===== config.mk =====
export PLATFORM = ihp-sg13g2
export DESIGN_NAME = mult_sm5_flat
export DESIGN_NICKNAME = d
export VERILOG_FILES = /design/src/rtl/mult_sm5_if.sv /design/src/rtl/mult_sm5.sv /design/src/flat_wrapper.sv
export SDC_FILE = /design/constraint.sdc
export NUM_CORES = 1
export LEC_CHECK = 0
export ABC_AREA = 1
export BUFFER_PORTS_ARGS = -buffer_cell sg13g2_buf_1
export CAP_MARGIN = 5
export CORE_ASPECT_RATIO = 0.9
export CORE_MARGIN = 25
export CORE_UTILIZATION = 51
export CTS_CLUSTER_DIAMETER = 50
export DETAILED_ROUTE_END_ITERATION = 10
export PLACE_DENSITY = 0.74
export SLEW_MARGIN = 20
export SYNTH_ARGS = -nofsm -noshare
export SYNTH_HDL_FRONTEND = slang
export SYNTH_SLANG_ARGS = --single-unit

===== constraint.sdc =====
create_clock -name clk -period 1.1 [get_ports clk]
set_input_delay 0.22 -clock clk [delete_from_list [all_inputs] [get_ports clk]]
set_output_delay 0.22 -clock clk [all_outputs]
set_load 0.02 [all_outputs]

===== src/rtl/mult_sm5_if.sv =====
// Request/result bundle for the mult_sm5 sign-magnitude multiplier.
// The master drives operands and start; the slave returns the product and status.
interface mult_sm5_if #(
  parameter int WIDTH = 5
);
  logic                 start;
  logic [WIDTH-1:0]     a;
  logic [WIDTH-1:0]     b;
  logic [2*WIDTH-1:0]   out;
  logic                 busy;
  logic                 done;

  modport master (output start, a, b, input out, busy, done);
  modport slave  (input start, a, b, output out, busy, done);
endinterface


===== src/rtl/mult_sm5.sv =====
// Sequential sign-magnitude fixed-point multiplier (shift-add, one magnitude bit per clock).
// Define MULT_SM5_FAST_EN to replace the iterative loop with a single-cycle product.
module mult_sm5 #(
  parameter int WIDTH = 5
) (
  input  logic       clk,
  input  logic       rst,
  mult_sm5_if.slave  bus
);
  localparam int M  = WIDTH - 1;
  localparam int P  = 2 * M;

  typedef enum logic [1:0] {
    IDLE = 2'd0,
    RUN  = 2'd1,
    DONE = 2'd2
  } state_t;

  state_t           state_r, state_s;
  logic             sign_r, sign_s;
  logic [P-1:0]     acc_r, acc_s;
  logic [2*WIDTH-1:0] out_r, out_s;
  logic             busy_r, busy_s;
  logic             done_r, done_s;

`ifndef MULT_SM5_FAST_EN
  localparam int CW = $clog2(WIDTH);
  localparam logic [CW-1:0] CNT_LAST = CW'(WIDTH - 2);
  localparam logic [CW-1:0] CNT_ONE  = {{(CW-1){1'b0}}, 1'b1};

  logic [P-1:0]     mcand_r, mcand_s;
  logic [M-1:0]     mplier_r, mplier_s;
  logic [CW-1:0]    cnt_r, cnt_s;
`endif

  // Next-state and datapath update for the control FSM.
  always_comb begin
    state_s = state_r;
    sign_s  = sign_r;
    acc_s   = acc_r;
    out_s   = out_r;
    busy_s  = busy_r;
    done_s  = 1'b0;
`ifndef MULT_SM5_FAST_EN
    mcand_s  = mcand_r;
    mplier_s = mplier_r;
    cnt_s    = cnt_r;
`endif
    case (state_r)
      IDLE: begin
        if (bus.start) begin
          sign_s = bus.a[WIDTH-1] ^ bus.b[WIDTH-1];
          busy_s = 1'b1;
`ifdef MULT_SM5_FAST_EN
          acc_s   = {{M{1'b0}}, bus.a[M-1:0]} * {{M{1'b0}}, bus.b[M-1:0]};
          state_s = DONE;
`else
          mcand_s  = {{M{1'b0}}, bus.a[M-1:0]};
          mplier_s = bus.b[M-1:0];
          acc_s    = {P{1'b0}};
          cnt_s    = {CW{1'b0}};
          state_s  = RUN;
`endif
        end else begin
          state_s = IDLE;
        end
      end
`ifndef MULT_SM5_FAST_EN
      RUN: begin
        if (mplier_r[0]) begin
          acc_s = acc_r + mcand_r;
        end else begin
          acc_s = acc_r;
        end
        mcand_s  = mcand_r << 1;
        mplier_s = mplier_r >> 1;
        cnt_s    = cnt_r + CNT_ONE;
        // The iteration that takes the counter to WIDTH-1 is the last one.
        if (cnt_r == CNT_LAST) begin
          state_s = DONE;
        end else begin
          state_s = RUN;
        end
      end
`endif
      DONE: begin
        // A zero magnitude always reports a positive sign.
        out_s   = {sign_r & (acc_r != {P{1'b0}}), 1'b0, acc_r};
        done_s  = 1'b1;
        busy_s  = 1'b0;
        state_s = IDLE;
      end
      default: begin
        busy_s  = 1'b0;
        state_s = IDLE;
      end
    endcase
  end

  // State and datapath registers; reset aborts any operation in flight.
  always_ff @(posedge clk or posedge rst) begin
    if (rst) begin
      state_r  <= IDLE;
      sign_r   <= 1'b0;
      acc_r    <= {P{1'b0}};
      out_r    <= {(2*WIDTH){1'b0}};
      busy_r   <= 1'b0;
      done_r   <= 1'b0;
`ifndef MULT_SM5_FAST_EN
      mcand_r  <= {P{1'b0}};
      mplier_r <= {M{1'b0}};
      cnt_r    <= {CW{1'b0}};
`endif
    end else begin
      state_r  <= state_s;
      sign_r   <= sign_s;
      acc_r    <= acc_s;
      out_r    <= out_s;
      busy_r   <= busy_s;
      done_r   <= done_s;
`ifndef MULT_SM5_FAST_EN
      mcand_r  <= mcand_s;
      mplier_r <= mplier_s;
      cnt_r    <= cnt_s;
`endif
    end
  end

  assign bus.out  = out_r;
  assign bus.busy = busy_r;
  assign bus.done = done_r;
endmodule


===== src/flat_wrapper.sv =====
// flat-port wrapper written by rule: the top's interface ports become plain ports
module mult_sm5_flat 
#(
  parameter int WIDTH = 5
)
  (clk, rst, bus_start, bus_a, bus_b, bus_out, bus_busy, bus_done);
  mult_sm5_if #(.WIDTH(WIDTH)) bus_i ();
  input  logic clk;
  input  logic rst;
  input wire logic [$bits(bus_i.start)-1:0] bus_start;
  input wire logic [$bits(bus_i.a)-1:0] bus_a;
  input wire logic [$bits(bus_i.b)-1:0] bus_b;
  output wire logic [$bits(bus_i.out)-1:0] bus_out;
  output wire logic [$bits(bus_i.busy)-1:0] bus_busy;
  output wire logic [$bits(bus_i.done)-1:0] bus_done;
  assign bus_i.start = bus_start;
  assign bus_i.a = bus_a;
  assign bus_i.b = bus_b;
  assign bus_out = bus_i.out;
  assign bus_busy = bus_i.busy;
  assign bus_done = bus_i.done;
  mult_sm5 #(.WIDTH(WIDTH)) u_core (.clk(clk), .rst(rst), .bus(bus_i));
endmodule

===== ihp-sg13g2_excerpts/config.mk =====
# From ihp-sg13g2/config.mk (excerpt)
# The design's config.mk overrides what is set with ?=.
export DONT_USE_CELLS += \
sg13g2_lgcp_1 \
sg13g2_sighold \
sg13g2_slgcp_1 \
sg13g2_dfrbp_2
export IO_PLACER_V ?= Metal2
export IO_PLACER_H ?= Metal3
export CORE_MARGIN ?= 17.5
export PLACE_DENSITY ?= 0.65
export MIN_ROUTING_LAYER    ?= Metal2
export MAX_ROUTING_LAYER    ?= Metal5

===== ihp-sg13g2_excerpts/tech.lef =====
# From ihp-sg13g2/lef/sg13g2_tech.lef (excerpt)
LAYER Metal2
  TYPE ROUTING ;
  DIRECTION VERTICAL ;
  PITCH 0.48 ;
  WIDTH 0.20 ;
END Metal2
LAYER Metal3
  TYPE ROUTING ;
  DIRECTION HORIZONTAL ;
  PITCH 0.42 ;
  WIDTH 0.20 ;
END Metal3
LAYER Metal4
  TYPE ROUTING ;
  DIRECTION VERTICAL ;
  PITCH 0.48 ;
  WIDTH 0.20 ;
END Metal4
LAYER Metal5
  TYPE ROUTING ;
  DIRECTION HORIZONTAL ;
  PITCH 0.42 ;
  WIDTH 0.20 ;
END Metal5
# From ihp-sg13g2/lef/sg13g2_stdcell.lef (excerpt)
SITE CoreSite
  CLASS CORE ;
  SIZE 0.48 BY 3.78 ;
END CoreSite

===== ihp-sg13g2_excerpts/setRC.tcl =====
# From ihp-sg13g2/setRC.tcl (excerpt)
# kohm/um and pF/um, for estimates until the routed wires are extracted.
set_layer_rc -layer Metal2 -resistance 2.53519E-03 -capacitance 1.69121E-04
set_layer_rc -layer Metal3 -resistance 1.54329E-03 -capacitance 1.82832E-04
set_layer_rc -layer Metal4 -resistance 6.31424E-04 -capacitance 1.66454E-04
set_layer_rc -layer Metal5 -resistance 6.84051E-04 -capacitance 8.57431E-05
set_wire_rc -signal -resistance 2.07259E-03 -capacitance 1.73072E-04
set_wire_rc -clock -resistance 2.48603E-03 -capacitance 1.44812E-04

===== ihp-sg13g2_excerpts/cells.lib =====
/* Excerpt of the cell library that the flow read, with its values unchanged. Cells: for some kinds
   of gate, the type with the most total area after synthesis of the first run. It also covers part
   of the worst setup path after synthesis of the first run. Delay tables are given for some arcs of
   that path, cut to the rows and columns near its slews and loads. Of an arc's conditions, only
   those that set its delay on the path are kept. Other cells, attributes and tables are omitted. */
/* ihp-sg13g2/lib/sg13g2_stdcell_typ_1p20V_25C.lib */
library (sg13g2_stdcell_typ_1p20V_25C) {
  delay_model : table_lookup;
  capacitive_load_unit (1,pf);
  leakage_power_unit : "1pW";
  time_unit : "1ns";
  voltage_unit : "1V";
  nom_temperature : 25;
  nom_voltage : 1.2;
  operating_conditions (sg13g2_stdcell_typ_1p20V_25C) {
    process : 1;
    temperature : 25;
    voltage : 1.2;
  }
  lu_table_template (TIMING_DELAY_7x7ds1) {
    variable_1 : input_net_transition;
    variable_2 : total_output_net_capacitance;
  }
  cell (sg13g2_dfrbpq_1) {
    area : 48.9888;
    cell_leakage_power : 510.516;
    pin (Q) {
      direction : "output";
      function : "IQ";
      timing () {
        related_pin : "CLK";
        timing_sense : non_unate;
        timing_type : rising_edge;
        cell_rise (TIMING_DELAY_7x7ds1) {
          index_1 ("0.0186, 0.0966");
          index_2 ("0.001, 0.0234");
          values ( \
            "0.156312, 0.221556", \
            "0.193883, 0.259702" \
          );
        }
      }
    }
    pin (CLK) {
      direction : "input";
      capacitance : 0.00276968;
    }
    pin (D) {
      direction : "input";
      capacitance : 0.00141962;
    }
    pin (RESET_B) {
      direction : "input";
      capacitance : 0.00508666;
    }
    ff (IQ,IQN) {
      clear : "RESET_B'";
      clocked_on : "CLK";
      next_state : "D";
    }
  }
  cell (sg13g2_nand2_1) {
    area : 7.2576;
    cell_leakage_power : 81.2456;
    pin (Y) {
      direction : "output";
      function : "!(A*B)";
      timing () {
        related_pin : "A";
        timing_sense : negative_unate;
        timing_type : combinational;
        cell_fall (TIMING_DELAY_7x7ds1) {
          index_1 ("0.0186, 0.0966");
          index_2 ("0.001, 0.0234, 0.039");
          values ( \
            "0.0301493, 0.124142, 0.187883", \
            "0.0529312, 0.165599, 0.230177" \
          );
        }
      }
    }
    pin (A) {
      direction : "input";
      capacitance : 0.00288593;
    }
    pin (B) {
      direction : "input";
      capacitance : 0.00297812;
    }
  }
  cell (sg13g2_nand2_2) {
    area : 10.8864;
    pin (Y) {
      direction : "output";
      function : "!(A*B)";
      timing () {
        related_pin : "B";
        timing_sense : negative_unate;
        timing_type : combinational;
        cell_fall (TIMING_DELAY_7x7ds1) {
          index_1 ("0.0186, 0.0966, 0.174");
          index_2 ("0.001, 0.0468");
          values ( \
            "0.0335398, 0.133185", \
            "0.0573555, 0.170153", \
            "0.0707263, 0.201703" \
          );
        }
      }
    }
    pin (A) {
      direction : "input";
      capacitance : 0.00559162;
    }
    pin (B) {
      direction : "input";
      capacitance : 0.00571313;
    }
  }
  cell (sg13g2_o21ai_1) {
    area : 9.072;
    cell_leakage_power : 126.64;
    pin (Y) {
      direction : "output";
      function : "!((A1+A2)*B1)";
      timing () {
        related_pin : "A1";
        timing_sense : negative_unate;
        timing_type : combinational;
        cell_rise (TIMING_DELAY_7x7ds1) {
          index_1 ("0.0186, 0.0966");
          index_2 ("0.001, 0.0234");
          values ( \
            "0.0668415, 0.223627", \
            "0.0953483, 0.256032" \
          );
        }
      }
    }
    pin (A1) {
      direction : "input";
      capacitance : 0.00337155;
    }
    pin (A2) {
      direction : "input";
      capacitance : 0.0033406;
    }
    pin (B1) {
      direction : "input";
      capacitance : 0.00320963;
    }
  }
  cell (sg13g2_xnor2_1) {
    area : 14.5152;
    pin (Y) {
      direction : "output";
      function : "!(A^B)";
      timing () {
        related_pin : "B";
        timing_sense : positive_unate;
        timing_type : combinational;
        when : "A";
        cell_rise (TIMING_DELAY_7x7ds1) {
          index_1 ("0.0186, 0.0966");
          index_2 ("0.001, 0.0234, 0.039");
          values ( \
            "0.0680719, 0.134896, 0.177704", \
            "0.100331, 0.168662, 0.211868" \
          );
        }
      }
    }
    pin (A) {
      direction : "input";
      capacitance : 0.00562179;
    }
    pin (B) {
      direction : "input";
      capacitance : 0.00508831;
    }
  }
}

Use of the excerpt's cells after synthesis of the first run
{"cell": "dfrbpq_1", "n": 37, "area_um2": 1812.6}
{"cell": "nand2_1", "n": 34, "area_um2": 246.8}
{"cell": "o21ai_1", "n": 26, "area_um2": 235.9}
{"cell": "nand2_2", "n": 8, "area_um2": 87.1}
{"cell": "xnor2_1", "n": 1, "area_um2": 14.5}
{"cell": "other types (17)", "n": 90, "area_um2": 752.7}
{"cell": "all cells", "n": 196, "area_um2": 3149.5}

Slew, load and delay along the worst setup path after synthesis of the first run
No wires, ideal clock.
{"block": "synth_path_start", "path_kind": "register -> register", "launch_clk_at_ns": 0.0000}
{"cell": "dfrbpq_1", "pins": "CLK to Q", "edge_in_out": "rise to rise", "in_slew_ns": 0.0000, "load_cap_pF": 0.0151, "cell_delay_ns": 0.1882}
{"cell": "nand2_2", "pins": "B to Y", "edge_in_out": "rise to fall", "in_slew_ns": 0.0711, "load_cap_pF": 0.0123, "cell_delay_ns": 0.0763}
{"cell": "o21ai_1", "pins": "A1 to Y", "edge_in_out": "fall to rise", "in_slew_ns": 0.0546, "load_cap_pF": 0.0092, "cell_delay_ns": 0.1377}
{"cell": "nand2_2", "pins": "A to Y", "edge_in_out": "rise to fall", "in_slew_ns": 0.1273, "load_cap_pF": 0.0080, "cell_delay_ns": 0.0735}
{"cell": "nand2_2", "pins": "A to Y", "edge_in_out": "fall to rise", "in_slew_ns": 0.0546, "load_cap_pF": 0.0092, "cell_delay_ns": 0.0428}
{"cell": "nand2_2", "pins": "A to Y", "edge_in_out": "rise to fall", "in_slew_ns": 0.0380, "load_cap_pF": 0.0080, "cell_delay_ns": 0.0492}
{"cell": "nand2_2", "pins": "A to Y", "edge_in_out": "fall to rise", "in_slew_ns": 0.0454, "load_cap_pF": 0.0092, "cell_delay_ns": 0.0402}
{"cell": "nand2_2", "pins": "A to Y", "edge_in_out": "rise to fall", "in_slew_ns": 0.0381, "load_cap_pF": 0.0084, "cell_delay_ns": 0.0501}
{"cell": "nand2_2", "pins": "A to Y", "edge_in_out": "fall to rise", "in_slew_ns": 0.0464, "load_cap_pF": 0.0092, "cell_delay_ns": 0.0404}
{"cell": "nand2_2", "pins": "A to Y", "edge_in_out": "rise to fall", "in_slew_ns": 0.0382, "load_cap_pF": 0.0086, "cell_delay_ns": 0.0506}
{"cell": "nand2_1", "pins": "A to Y", "edge_in_out": "fall to rise", "in_slew_ns": 0.0469, "load_cap_pF": 0.0051, "cell_delay_ns": 0.0435}
{"cell": "xnor2_1", "pins": "B to Y", "edge_in_out": "rise to rise", "in_slew_ns": 0.0408, "load_cap_pF": 0.0029, "cell_delay_ns": 0.0830}
{"cell": "nand2_1", "pins": "A to Y", "edge_in_out": "rise to fall", "in_slew_ns": 0.0588, "load_cap_pF": 0.0031, "cell_delay_ns": 0.0517}
{"cell": "o21ai_1", "pins": "B1 to Y", "edge_in_out": "fall to rise", "in_slew_ns": 0.0414, "load_cap_pF": 0.0014, "cell_delay_ns": 0.0347}
{"block": "synth_path_end", "arrival_time_ns": 0.9619, "t_required_ns": 0.9723, "slack_ns": 0.0104}

==> impl_metrics.env, run 1 <==
export IMPL_dp_hpwl_um=4070
export IMPL_final_area_um2=3780
export IMPL_hold_viol=0
export IMPL_drv_slew=0
export IMPL_worst_setup_path_type="reg -> reg"
export IMPL_critical_path_arrival_ns=1.28
export IMPL_syn_nets=209
export IMPL_wirelength_um=5720
export IMPL_fp_row_count=19
export IMPL_n_antenna_cell=0
export IMPL_fp_dieH_um=125
export IMPL_core_region_area_um2=5890
export IMPL_numCtsBuffers=9
export IMPL_htreeDepth=3
export IMPL_cp_cell_sequence="nand2_2 -> o21ai_1 -> nand2_2 -> nand2_2 -> nand2_2 -> nand2_2 -> nand2_2 -> nand2_2 -> nand2_2 -> nand3_1 -> nand2_1 -> nand2_1 -> nand3_1 -> nand2_1"
export IMPL_reg2reg_slack_ns=-0.07
export IMPL_cp_required_ns=1.21
export IMPL_grt_usage_pct=5.10
export IMPL_clkSinkCount=37
export IMPL_r2r_end="u_core.acc_r[7]"
export IMPL_hp_start="bus_b[3]"
export IMPL_root_buffer="buf_4"
export IMPL_setup_viol=4
export IMPL_area_growth_pct=20.0
export IMPL_avgSynthCellArea_um2=16.1
export IMPL_vias=1458
export IMPL_post_drt_wl_per_cell_um=21.3
export IMPL_drive_above_1_share_pct=12.3
export IMPL_rsz0062_at_grt="true"
export IMPL_fin_cells=268
export IMPL_drcViolationCount=0
export IMPL_clk_latency_ns=0.22
export IMPL_place_congestion=0.484
export IMPL_dpl_instance_area_um2=3490
export IMPL_violations="negative setup slack"
export IMPL_synth_warnings=1
export IMPL_tap_cells=0
export IMPL_clk_pin_slew_ns=0.04
export IMPL_grt_pass1_vias=1536
export IMPL_cts_tree="built"
export IMPL_drv_cap=0
export IMPL_drtIter0Drc=70
export IMPL_port_buffers=23
export IMPL_cpMostUsedCell="nand2_2"
export IMPL_synth_seq_cells=37
export IMPL_layout_commonest_cell="buf_1"
export IMPL_ant_nets=0
export IMPL_power_mw=5.15
export IMPL_layout_min_cycle_time_ns=1.17
export IMPL_syn_area_um2=3150
export IMPL_min_to="u_core.mplier_r[3]"
export IMPL_utilization_pct=64.1
export IMPL_reg2reg_depth=14
export IMPL_dr_pass1_iters=4
export IMPL_dieArea_um2=16500
export IMPL_grt_overflow=0
export IMPL_start_util_pct=53.4
export IMPL_synth_distinct_cells=22
export IMPL_outcome="finished, violations left"
export IMPL_tightest_slew_ns=0.296
export IMPL_relSlewSlack_pct=88.2
export IMPL_seq_area_frac_synth_pct=57.6
export IMPL_dp_cells=239
export IMPL_io_pins=25
export IMPL_ir_drop_uv=12900
export IMPL_cts_path_max_buffers=2
export IMPL_drv_fanout=0
export IMPL_max_stage_delay_ns=0.19
export IMPL_powerDensity_nw_per_um2=1360
export IMPL_max_freq_mhz=853
export IMPL_slowest_stage="dfrbpq_2"
export IMPL_path_max_fanout=3
export IMPL_fin_nets=280
export IMPL_grt_pass1_wl_um=9320
export IMPL_hp_class="in -> reg"
export IMPL_start_kind="flip-flop"
export IMPL_final_cell_mix="56 x buf_1, 34 x nand2_1, 33 x dfrbpq_1"
export IMPL_period_share_pct=107
export IMPL_hold_path_depth=3
export IMPL_chipWidth_um=133
export IMPL_p_leak_nw=153
export IMPL_synth_main_ff_cell="dfrbpq_1"
export IMPL_cp_end_kind="flip-flop"
export IMPL_synthCells=196
export IMPL_timing_final_ws_setup_ns=-0.0717
export IMPL_antenna_found_initial=0
export IMPL_hold_buffers=0
export IMPL_grt_start_max_net_pins=9
export IMPL_pre_cts_slack_ns=-0.0315
export IMPL_viasPerCell=5.44
export IMPL_skew_ns=0.00557
export IMPL_reg2reg_from="u_core.acc_r[0]"
-- stage by stage --
| stage | hold slack (ns) | setup TNS (ns) |
|---|---|---|
| global placement | 0.288 | 0 |
| finish | 0.161 | -0.218 |
| CTS | 0.153 | -0.0194 |
| detailed placement | 0.289 | -0.0358 |
| global route | 0.153 | -0.566 |
| floorplan | 0.274 | 0 |
-- registers in the layout (all words and copies together) (netlist names) --
register         flops
u_core.bus.out       9
u_core.mplier_r      4
u_core.acc_r         8
u_core.bus.done      1
u_core.state_r       2
u_core.cnt_r         3
u_core.sign_r        1
u_core.bus.busy      1
u_core.mcand_r       8
-- cells by family (layout without fill, tap and decap cells) --
logic type | after synthesis | in the layout | synth area share [%]
compound gates | 45 | 45 | 13.5
simple gates | 70 | 70 | 17.9
xor+xnor | 7 | 7 | 3.23
other cells | 1 | 1 | 0.230
flops | 37 | 37 | 57.6
mux | 2 | 2 | 1.15
buf+inv | 34 | 106 | 6.45
-- worst max-delay path, delay by kind of cell (launching register included) --
family / cells / cell delay (ns)
AND/OR/NAND/NOR: 13 / 0.70
flip-flops: 1 / 0.19
AO/OA/AOI/OAI: 1 / 0.15
-- per-layer routing --
layer	wire length [µm]	share of wire, %	GRT usage (%)	vias up
Metal2	3080	54	12.5	635
Metal5	0	0	0	-
Metal1	-	-	-	798
Metal3	2500	44	8.10	25
Metal4	137	2.4	0.331	0
-- cells in the mapped netlist, types with 2 or more instances --
| master | instances | share of area, % |
|---|---|---|
| mux2_1 | 2 | 1.2 |
| nor2_1 | 16 | 3.7 |
| inv_1 | 28 | 4.8 |
| nand3_1 | 3 | 0.86 |
| o21ai_1 | 26 | 7.5 |
| buf_1 | 4 | 0.92 |
| nand2b_1 | 2 | 0.58 |
| nand2_1 | 34 | 7.8 |
| dfrbpq_1 | 37 | 58 |
| nand2_2 | 8 | 2.8 |
| xor2_1 | 6 | 2.8 |
| a22oi_1 | 7 | 2.4 |
| and2_1 | 3 | 0.86 |
| a21oi_1 | 11 | 3.2 |
| nor4_1 | 2 | 0.69 |
-- cell type report --
cell class                 instances  area [µm²]
sequential                        37        1820
clock inverter                     3        16.3
multi-input combinational        124        1130
tie                                1        7.26
clock buffer                       9         131
timing repair buffer              65         517
fill                             296        2110
inverter                          29         160
-- report_power, final --
part	switching [mW]	internal, mW
Sequential	0.213	2.63
Combinational	1.04	0.664
Clock	0.302	0.308
-- how the worst max path moves through the flow --
stage | from | cells past startpoint | endpoint | slack, ns
after floorplan | u_core.mcand_r[0] | 13 | u_core.acc_r[6] | 0.01
after global placement | u_core.acc_r[1] | 14 | u_core.acc_r[7] | 0.02
after detailed placement | u_core.acc_r[1] | 14 | u_core.acc_r[7] | -0.03
after CTS | u_core.acc_r[0] | 14 | u_core.acc_r[7] | -0.02
after global routing | u_core.acc_r[0] | 14 | u_core.acc_r[7] | -0.16
final | u_core.acc_r[0] | 14 | u_core.acc_r[7] | -0.07
-- timing repair --
item	4_1_cts	5_1_grt
gates resized for setup	3	5
pin swaps	3	4
setup buffers	21	3
hold endpoints to repair	0	0
setup endpoints to repair	2	6
Power figures use the tool's default switching activity.
==> inputs of run 2 (changes only) <==
--- a/config.mk
+++ b/config.mk
@@ -13,8 +13,10 @@
 export CORE_UTILIZATION = 51
 export CTS_CLUSTER_DIAMETER = 50
 export DETAILED_ROUTE_END_ITERATION = 10
+export HOLD_SLACK_MARGIN = 0.08
 export PLACE_DENSITY = 0.74
 export SLEW_MARGIN = 20
 export SYNTH_ARGS = -nofsm -noshare
 export SYNTH_HDL_FRONTEND = slang
 export SYNTH_SLANG_ARGS = --single-unit
+export TNS_END_PERCENT = 10
==> run 2 against run 1 <==
  * The run still ends with negative setup slack unresolved
  * Core utilization is 0.37 points higher
  * Count of clock-buffer cells in the layout stayed put
  * Maximum frequency is 0.89% lower
  * Sequential cell count stayed put
  * Total power hardly changed
  * Combinational power hardly changed
  * Critical path type unchanged
  * Largest cell class unchanged
  * Highest routed layer is now Metal5
==> impl_metrics.env, run 2 (synthesized netlist as in run 1, its figures left out) <==
export IMPL_outcome="finished, violations left"
export IMPL_violations="negative setup slack"
export IMPL_slowest_stage="dfrbpq_2"
export IMPL_final_cell_mix="59 x buf_1, 34 x nand2_1, 33 x dfrbpq_1"
export IMPL_fin_cells=271
export IMPL_pwr_share_comb_pct=33.1
export IMPL_dieArea_um2=16500
export IMPL_critical_path_arrival_ns=1.29
export IMPL_layout_min_cycle_time_ns=1.18
export IMPL_vias=1500
export IMPL_cpMostUsedCell="nand2_2"
export IMPL_period_share_pct=107
export IMPL_hold_viol=0
export IMPL_relSlewSlack_pct=88.6
export IMPL_max_stage_delay_ns=0.19
export IMPL_dr_pass1_iters=4
export IMPL_antenna_found_initial=0
export IMPL_setup_viol=5
export IMPL_powerDensity_nw_per_um2=1350
export IMPL_power_mw=5.15
export IMPL_io_pins=25
export IMPL_cp_cell_sequence="nand2_2 -> o21ai_1 -> nand2_2 -> nand2_2 -> nand2_2 -> nand2_2 -> nand2_2 -> nand2_2 -> nand2_2 -> nand3_1 -> nand2_1 -> nand2_1 -> nand3_1 -> nand2_1"
export IMPL_cp_required_ns=1.21
export IMPL_path_max_fanout=3
export IMPL_clk_latency_ns=0.22
export IMPL_area_growth_pct=20.7
export IMPL_grt_usage_pct=5.10
export IMPL_gr_usage_metal4_pct=0.331
export IMPL_fin_nets=283
export IMPL_cp_end_kind="flip-flop"
export IMPL_metal2_usage_pct=12.5
export IMPL_chipWidth_um=133
export IMPL_clockPowerShare_pct=11.8
export IMPL_drive_above_1_share_pct=12.2
export IMPL_start_kind="flip-flop"
export IMPL_ant_nets=0
export IMPL_max_freq_mhz=846
export IMPL_hold_buffers=0
export IMPL_skew_ns=0.00550
export IMPL_core_region_area_um2=5890
export IMPL_hp_class="in -> reg"
export IMPL_htreeDepth=3
export IMPL_rsz0062_at_grt="true"
export IMPL_n_antenna_cell=0
export IMPL_numCtsBuffers=9
export IMPL_root_buffer="buf_4"
export IMPL_tap_cells=0
export IMPL_drv_slew=0
export IMPL_worst_path_buf_inv=0
export IMPL_timing_final_ws_setup_ns=-0.0823
export IMPL_start_util_pct=53.4
export IMPL_busiest_layer="Metal2"
export IMPL_layout_commonest_cell="buf_1"
export IMPL_power_internal_mw=3.60
export IMPL_grt_overflow=0
export IMPL_grt_util_metal3_pct=8.10
export IMPL_p_leak_nw=153
export IMPL_worst_setup_path_type="reg -> reg"
export IMPL_seqPwrFrac_pct=55.1
export IMPL_net_switching_power_mw=1.54
export IMPL_viasPerCell=5.54
export IMPL_netSwitchingFraction_pct=30.0
export IMPL_grt_pass1_vias=1536
export IMPL_clkSinkCount=37
export IMPL_drtIter0Drc=77
export IMPL_cts_tree="built"
export IMPL_ir_drop_uv=10500
export IMPL_port_buffers=23
export IMPL_wirelength_um=5770
export IMPL_grt_start_max_net_pins=9
export IMPL_place_congestion=0.484
export IMPL_dp_hpwl_um=4070
export IMPL_grt_pass1_wl_um=9320
export IMPL_pre_cts_slack_ns=-0.0315
export IMPL_post_drt_wl_per_cell_um=21.3
export IMPL_drv_cap=0
export IMPL_cts_path_max_buffers=2
export IMPL_fp_row_count=19
export IMPL_largest_register_ffs=9
export IMPL_fp_dieH_um=125
export IMPL_crit_family="simple AND/OR/NAND/NOR gates"
export IMPL_clk_pin_slew_ns=0.04
export IMPL_drcViolationCount=0
export IMPL_drv_fanout=0
export IMPL_tightest_slew_ns=0.287
export IMPL_dp_cells=239
-- run 2: metrics by stage --
stage	setup TNS, ns	hold WS (ns)	cell area [µm²]	utilization (%)
2_1_floorplan	0	0.274	3150	-
3_3_place_gp	0	0.288	3490	59.3
3_5_place_dp	-0.0358	0.289	3490	59.3
4_1_cts	-0.0194	0.153	3800	64.5
5_1_grt	-0.832	0.153	3800	64.5
6_report	-0.300	0.163	3800	64.5
-- run 2: final cells by class --
cell class	count	area (µm²)
Clock buffer	9	131
Clock inverter	3	16.3
Fill cell	290	2090
Inverter	29	160
Multi-Input combinational cell	124	1130
Sequential cell	37	1820
Tie cell	1	7.26
Timing Repair Buffer	68	539
-- run 2: power groups by stage --
stage	logic [mW]	clock network (mW)	registers [mW]
final	1.70	0.607	2.84
after global routing	1.94	0.695	2.89
after CTS	1.66	0.636	2.84
after detailed placement	1.54	0	2.85
after global placement	1.51	0	2.84
after floorplan	0.989	0	2.92
-- run 2: final timing paths --
| kind | startpoint | end | slack (ns) | depth (start not counted) |
|---|---|---|---|---|
| max in group asynchronous | rst | u_core.acc_r[2] | 0.50 | 4 |
| max | u_core.acc_r[0] | u_core.acc_r[7] | -0.08 | 14 |
| min | bus_b[3] | u_core.mplier_r[3] | 0.16 | 3 |
| max reg2reg | u_core.acc_r[0] | u_core.acc_r[7] | -0.08 | 14 |
| min reg2reg | u_core.mplier_r[2] | u_core.mplier_r[2] | 0.30 | 2 |
| min in group asynchronous | rst | u_core.bus.busy | 0.31 | 2 |
-- run 2: what timing repair did --
action	4_1_cts	5_1_grt
hold endpoints to repair	0	0
resized for setup	3	5
pin swaps	3	3
endpoints found under the setup margin	2	6
setup buffers	21	1
-- run 2: layer usage --
layer,routed length [µm],vias to the layer above
Metal2,3020,659
Metal4,215,2
Metal1,-,802
Metal5,23,-
Metal3,2510,37
-- run 2: worst reg2reg max path, stage delays in order (launching register included) --
cell      delay, ns
dfrbpq_2       0.19
nand2_2        0.05
o21ai_1        0.15
nand2_2        0.09
nand2_2        0.05
nand2_2        0.05
nand2_2        0.05
nand2_2        0.07
nand2_2        0.05
nand2_2        0.06
nand3_1        0.06
nand2_1        0.06
nand2_1        0.04
nand3_1        0.06
nand2_1        0.04
==> inputs of run 3 (changes only) <==
--- a/config.mk
+++ b/config.mk
@@ -14,7 +14,7 @@
 export CTS_CLUSTER_DIAMETER = 50
 export DETAILED_ROUTE_END_ITERATION = 10
 export HOLD_SLACK_MARGIN = 0.08
-export PLACE_DENSITY = 0.74
+export PLACE_DENSITY = 0.77
 export SLEW_MARGIN = 20
 export SYNTH_ARGS = -nofsm -noshare
 export SYNTH_HDL_FRONTEND = slang
==> run 3 against run 2 <==
  * The run still ends with negative setup slack unresolved
  * Via count rose by 1.4%
  * Register-to-register slack barely moved
  * Wire length rose by 2.2%
  * Sequential power barely moved
  * Sequential share of layout area fell by 1.1 points
  * Worst setup slack improved by 0.0088 ns
  * Combinational power rose by 3%
  * Maximum frequency rose by 0.75%
  * Final area rose by 2.4%
  * Sequential cell count did not move
  * Final cell count rose by 4.4%
  * Critical path type unchanged
  * Largest cell class unchanged
==> impl_metrics.env, run 3 (synthesized netlist as in run 1, its figures left out) <==
export IMPL_outcome="finished, violations left"
export IMPL_violations="negative setup slack"
export IMPL_worst_setup_path_type="reg -> reg"
export IMPL_dr_pass1_iters=4
export IMPL_grt_overflow=0
export IMPL_netSwitchingFraction_pct=30.1
export IMPL_hp_class="in -> reg"
export IMPL_viasPerCell=5.37
export IMPL_pwr_share_comb_pct=33.7
export IMPL_fin_nets=295
export IMPL_rsz0062_at_grt="true"
export IMPL_cp_required_ns=1.20
export IMPL_clk_latency_ns=0.22
export IMPL_cpMostUsedCell="nand2_2"
export IMPL_max_stage_delay_ns=0.19
export IMPL_htreeDepth=3
export IMPL_cp_cell_sequence="nand2_2 -> o21ai_1 -> nand2_2 -> nand2_2 -> nand2_2 -> nand2_2 -> nand2_2 -> nand2_2 -> nand2_2 -> nand3_1 -> nand2_1 -> nand2_1 -> nand3_1 -> nand2_1"
export IMPL_p_leak_nw=147
export IMPL_hold_buffers=0
export IMPL_layout_commonest_cell="buf_1"
export IMPL_max_freq_mhz=852
export IMPL_area_growth_pct=23.7
export IMPL_ir_drop_uv=13500
export IMPL_slowest_stage="dfrbpq_2"
export IMPL_timing_final_ws_setup_ns=-0.0735
export IMPL_numCtsBuffers=9
export IMPL_powerDensity_nw_per_um2=1330
export IMPL_ant_nets=0
export IMPL_fp_row_count=19
export IMPL_clockPowerShare_pct=11.7
export IMPL_largest_register_ffs=9
export IMPL_start_kind="flip-flop"
export IMPL_power_internal_mw=3.62
export IMPL_dieArea_um2=16500
export IMPL_drcViolationCount=0
export IMPL_hold_viol=0
export IMPL_hold_ws_ns=0.160
export IMPL_clk_pin_slew_ns=0.04
export IMPL_grt_pass1_wl_um=9400
export IMPL_root_buffer="buf_4"
export IMPL_net_switching_power_mw=1.56
export IMPL_grt_usage_pct=5.09
export IMPL_skew_ns=0.00622
export IMPL_n_antenna_cell=0
export IMPL_layout_min_cycle_time_ns=1.17
export IMPL_start_util_pct=53.4
export IMPL_drive_above_1_share_pct=12.4
export IMPL_setup_viol=6
export IMPL_cts_tree="built"
export IMPL_chipWidth_um=133
export IMPL_drv_slew=0
export IMPL_path_max_fanout=3
export IMPL_critical_path_arrival_ns=1.28
export IMPL_drv_fanout=0
export IMPL_io_pins=25
export IMPL_relSlewSlack_pct=92.6
export IMPL_grt_pass1_vias=1502
export IMPL_post_drt_wl_per_cell_um=20.8
export IMPL_drv_cap=0
export IMPL_tightest_slew_ns=0.186
export IMPL_wirelength_um=5890
export IMPL_period_share_pct=107
export IMPL_antenna_found_initial=0
export IMPL_grt_start_max_net_pins=9
export IMPL_vias=1521
export IMPL_dp_hpwl_um=4250
export IMPL_final_cell_mix="71 x buf_1, 33 x nand2_1, 33 x dfrbpq_1"
export IMPL_place_congestion=0.484
export IMPL_cts_path_max_buffers=2
export IMPL_tap_cells=0
export IMPL_seqPwrFrac_pct=54.6
export IMPL_pre_cts_slack_ns=-0.0583
export IMPL_port_buffers=23
export IMPL_core_region_area_um2=5890
export IMPL_cp_end_kind="flip-flop"
export IMPL_drtIter0Drc=72
export IMPL_fp_dieH_um=125
export IMPL_clkSinkCount=37
-- run 3: final cells by class --
cell class	count	area (µm²)
Fill cell	291	2000
Sequential cell	37	1820
Multi-Input combinational cell	124	1130
Timing Repair Buffer	80	626
Inverter	29	161
Clock buffer	9	131
Clock inverter	3	16.3
Tie cell	1	7.26
-- run 3: power by group through the flow --
stage / Clock, mW / Sequential [mW] / Combinational (mW)
after CTS: 0.622 / 2.83 / 1.70
final: 0.608 / 2.83 / 1.75
after detailed placement: 0 / 2.85 / 1.58
after global placement: 0 / 2.83 / 1.53
after floorplan: 0 / 2.92 / 0.989
after global routing: 0.669 / 2.87 / 1.97
-- run 3: metrics by stage --
stage | TNS, ns | total power [mW] | util (%) | cell area [µm²] | cells
after floorplan | 0 | 3.91 | - | 3150 | 196
after global placement | 0 | 4.36 | 59.6 | 3520 | 242
after detailed placement | -0.103 | 4.42 | 59.6 | 3520 | 242
after CTS | -0.0245 | 5.15 | 65.5 | 3860 | 280
after global routing | -0.653 | 5.51 | 66.1 | 3900 | 283
final | -0.286 | 5.19 | 66.1 | 3900 | 283
-- run 3: final timing paths --
kind	startpoint	to	slack, ns	cells past startpoint
max in group asynchronous	rst	u_core.acc_r[2]	0.55	4
hold / removal	bus_b[3]	u_core.mplier_r[3]	0.16	3
min in group asynchronous	rst	u_core.bus.out[0]	0.25	2
setup / recovery	u_core.mcand_r[0]	u_core.acc_r[7]	-0.07	14
setup reg to reg	u_core.mcand_r[0]	u_core.acc_r[7]	-0.07	14
hold reg to reg	u_core.mplier_r[3]	u_core.mplier_r[3]	0.30	2
-- run 3: critical path, delay by kind of cell (launching register included) --
kind / cells / cell delay (ns)
and+or+nand+nor: 13 / 0.74
DFF: 1 / 0.19
AOI/OAI and AO/OA: 1 / 0.14
-- run 3: routing by layer --
metal	global-route usage [%]	vias up	wire (µm)
Metal5	0	-	18
Metal3	7.39	49	2340
Metal1	-	836	-
Metal2	13.6	634	3300
Metal4	0.0828	2	231
-- run 3: repair_timing --
item	4_1_cts	5_1_grt
setup endpoints to repair	2	8
gates resized for setup	5	5
setup buffers	26	4
pin swaps	3	2
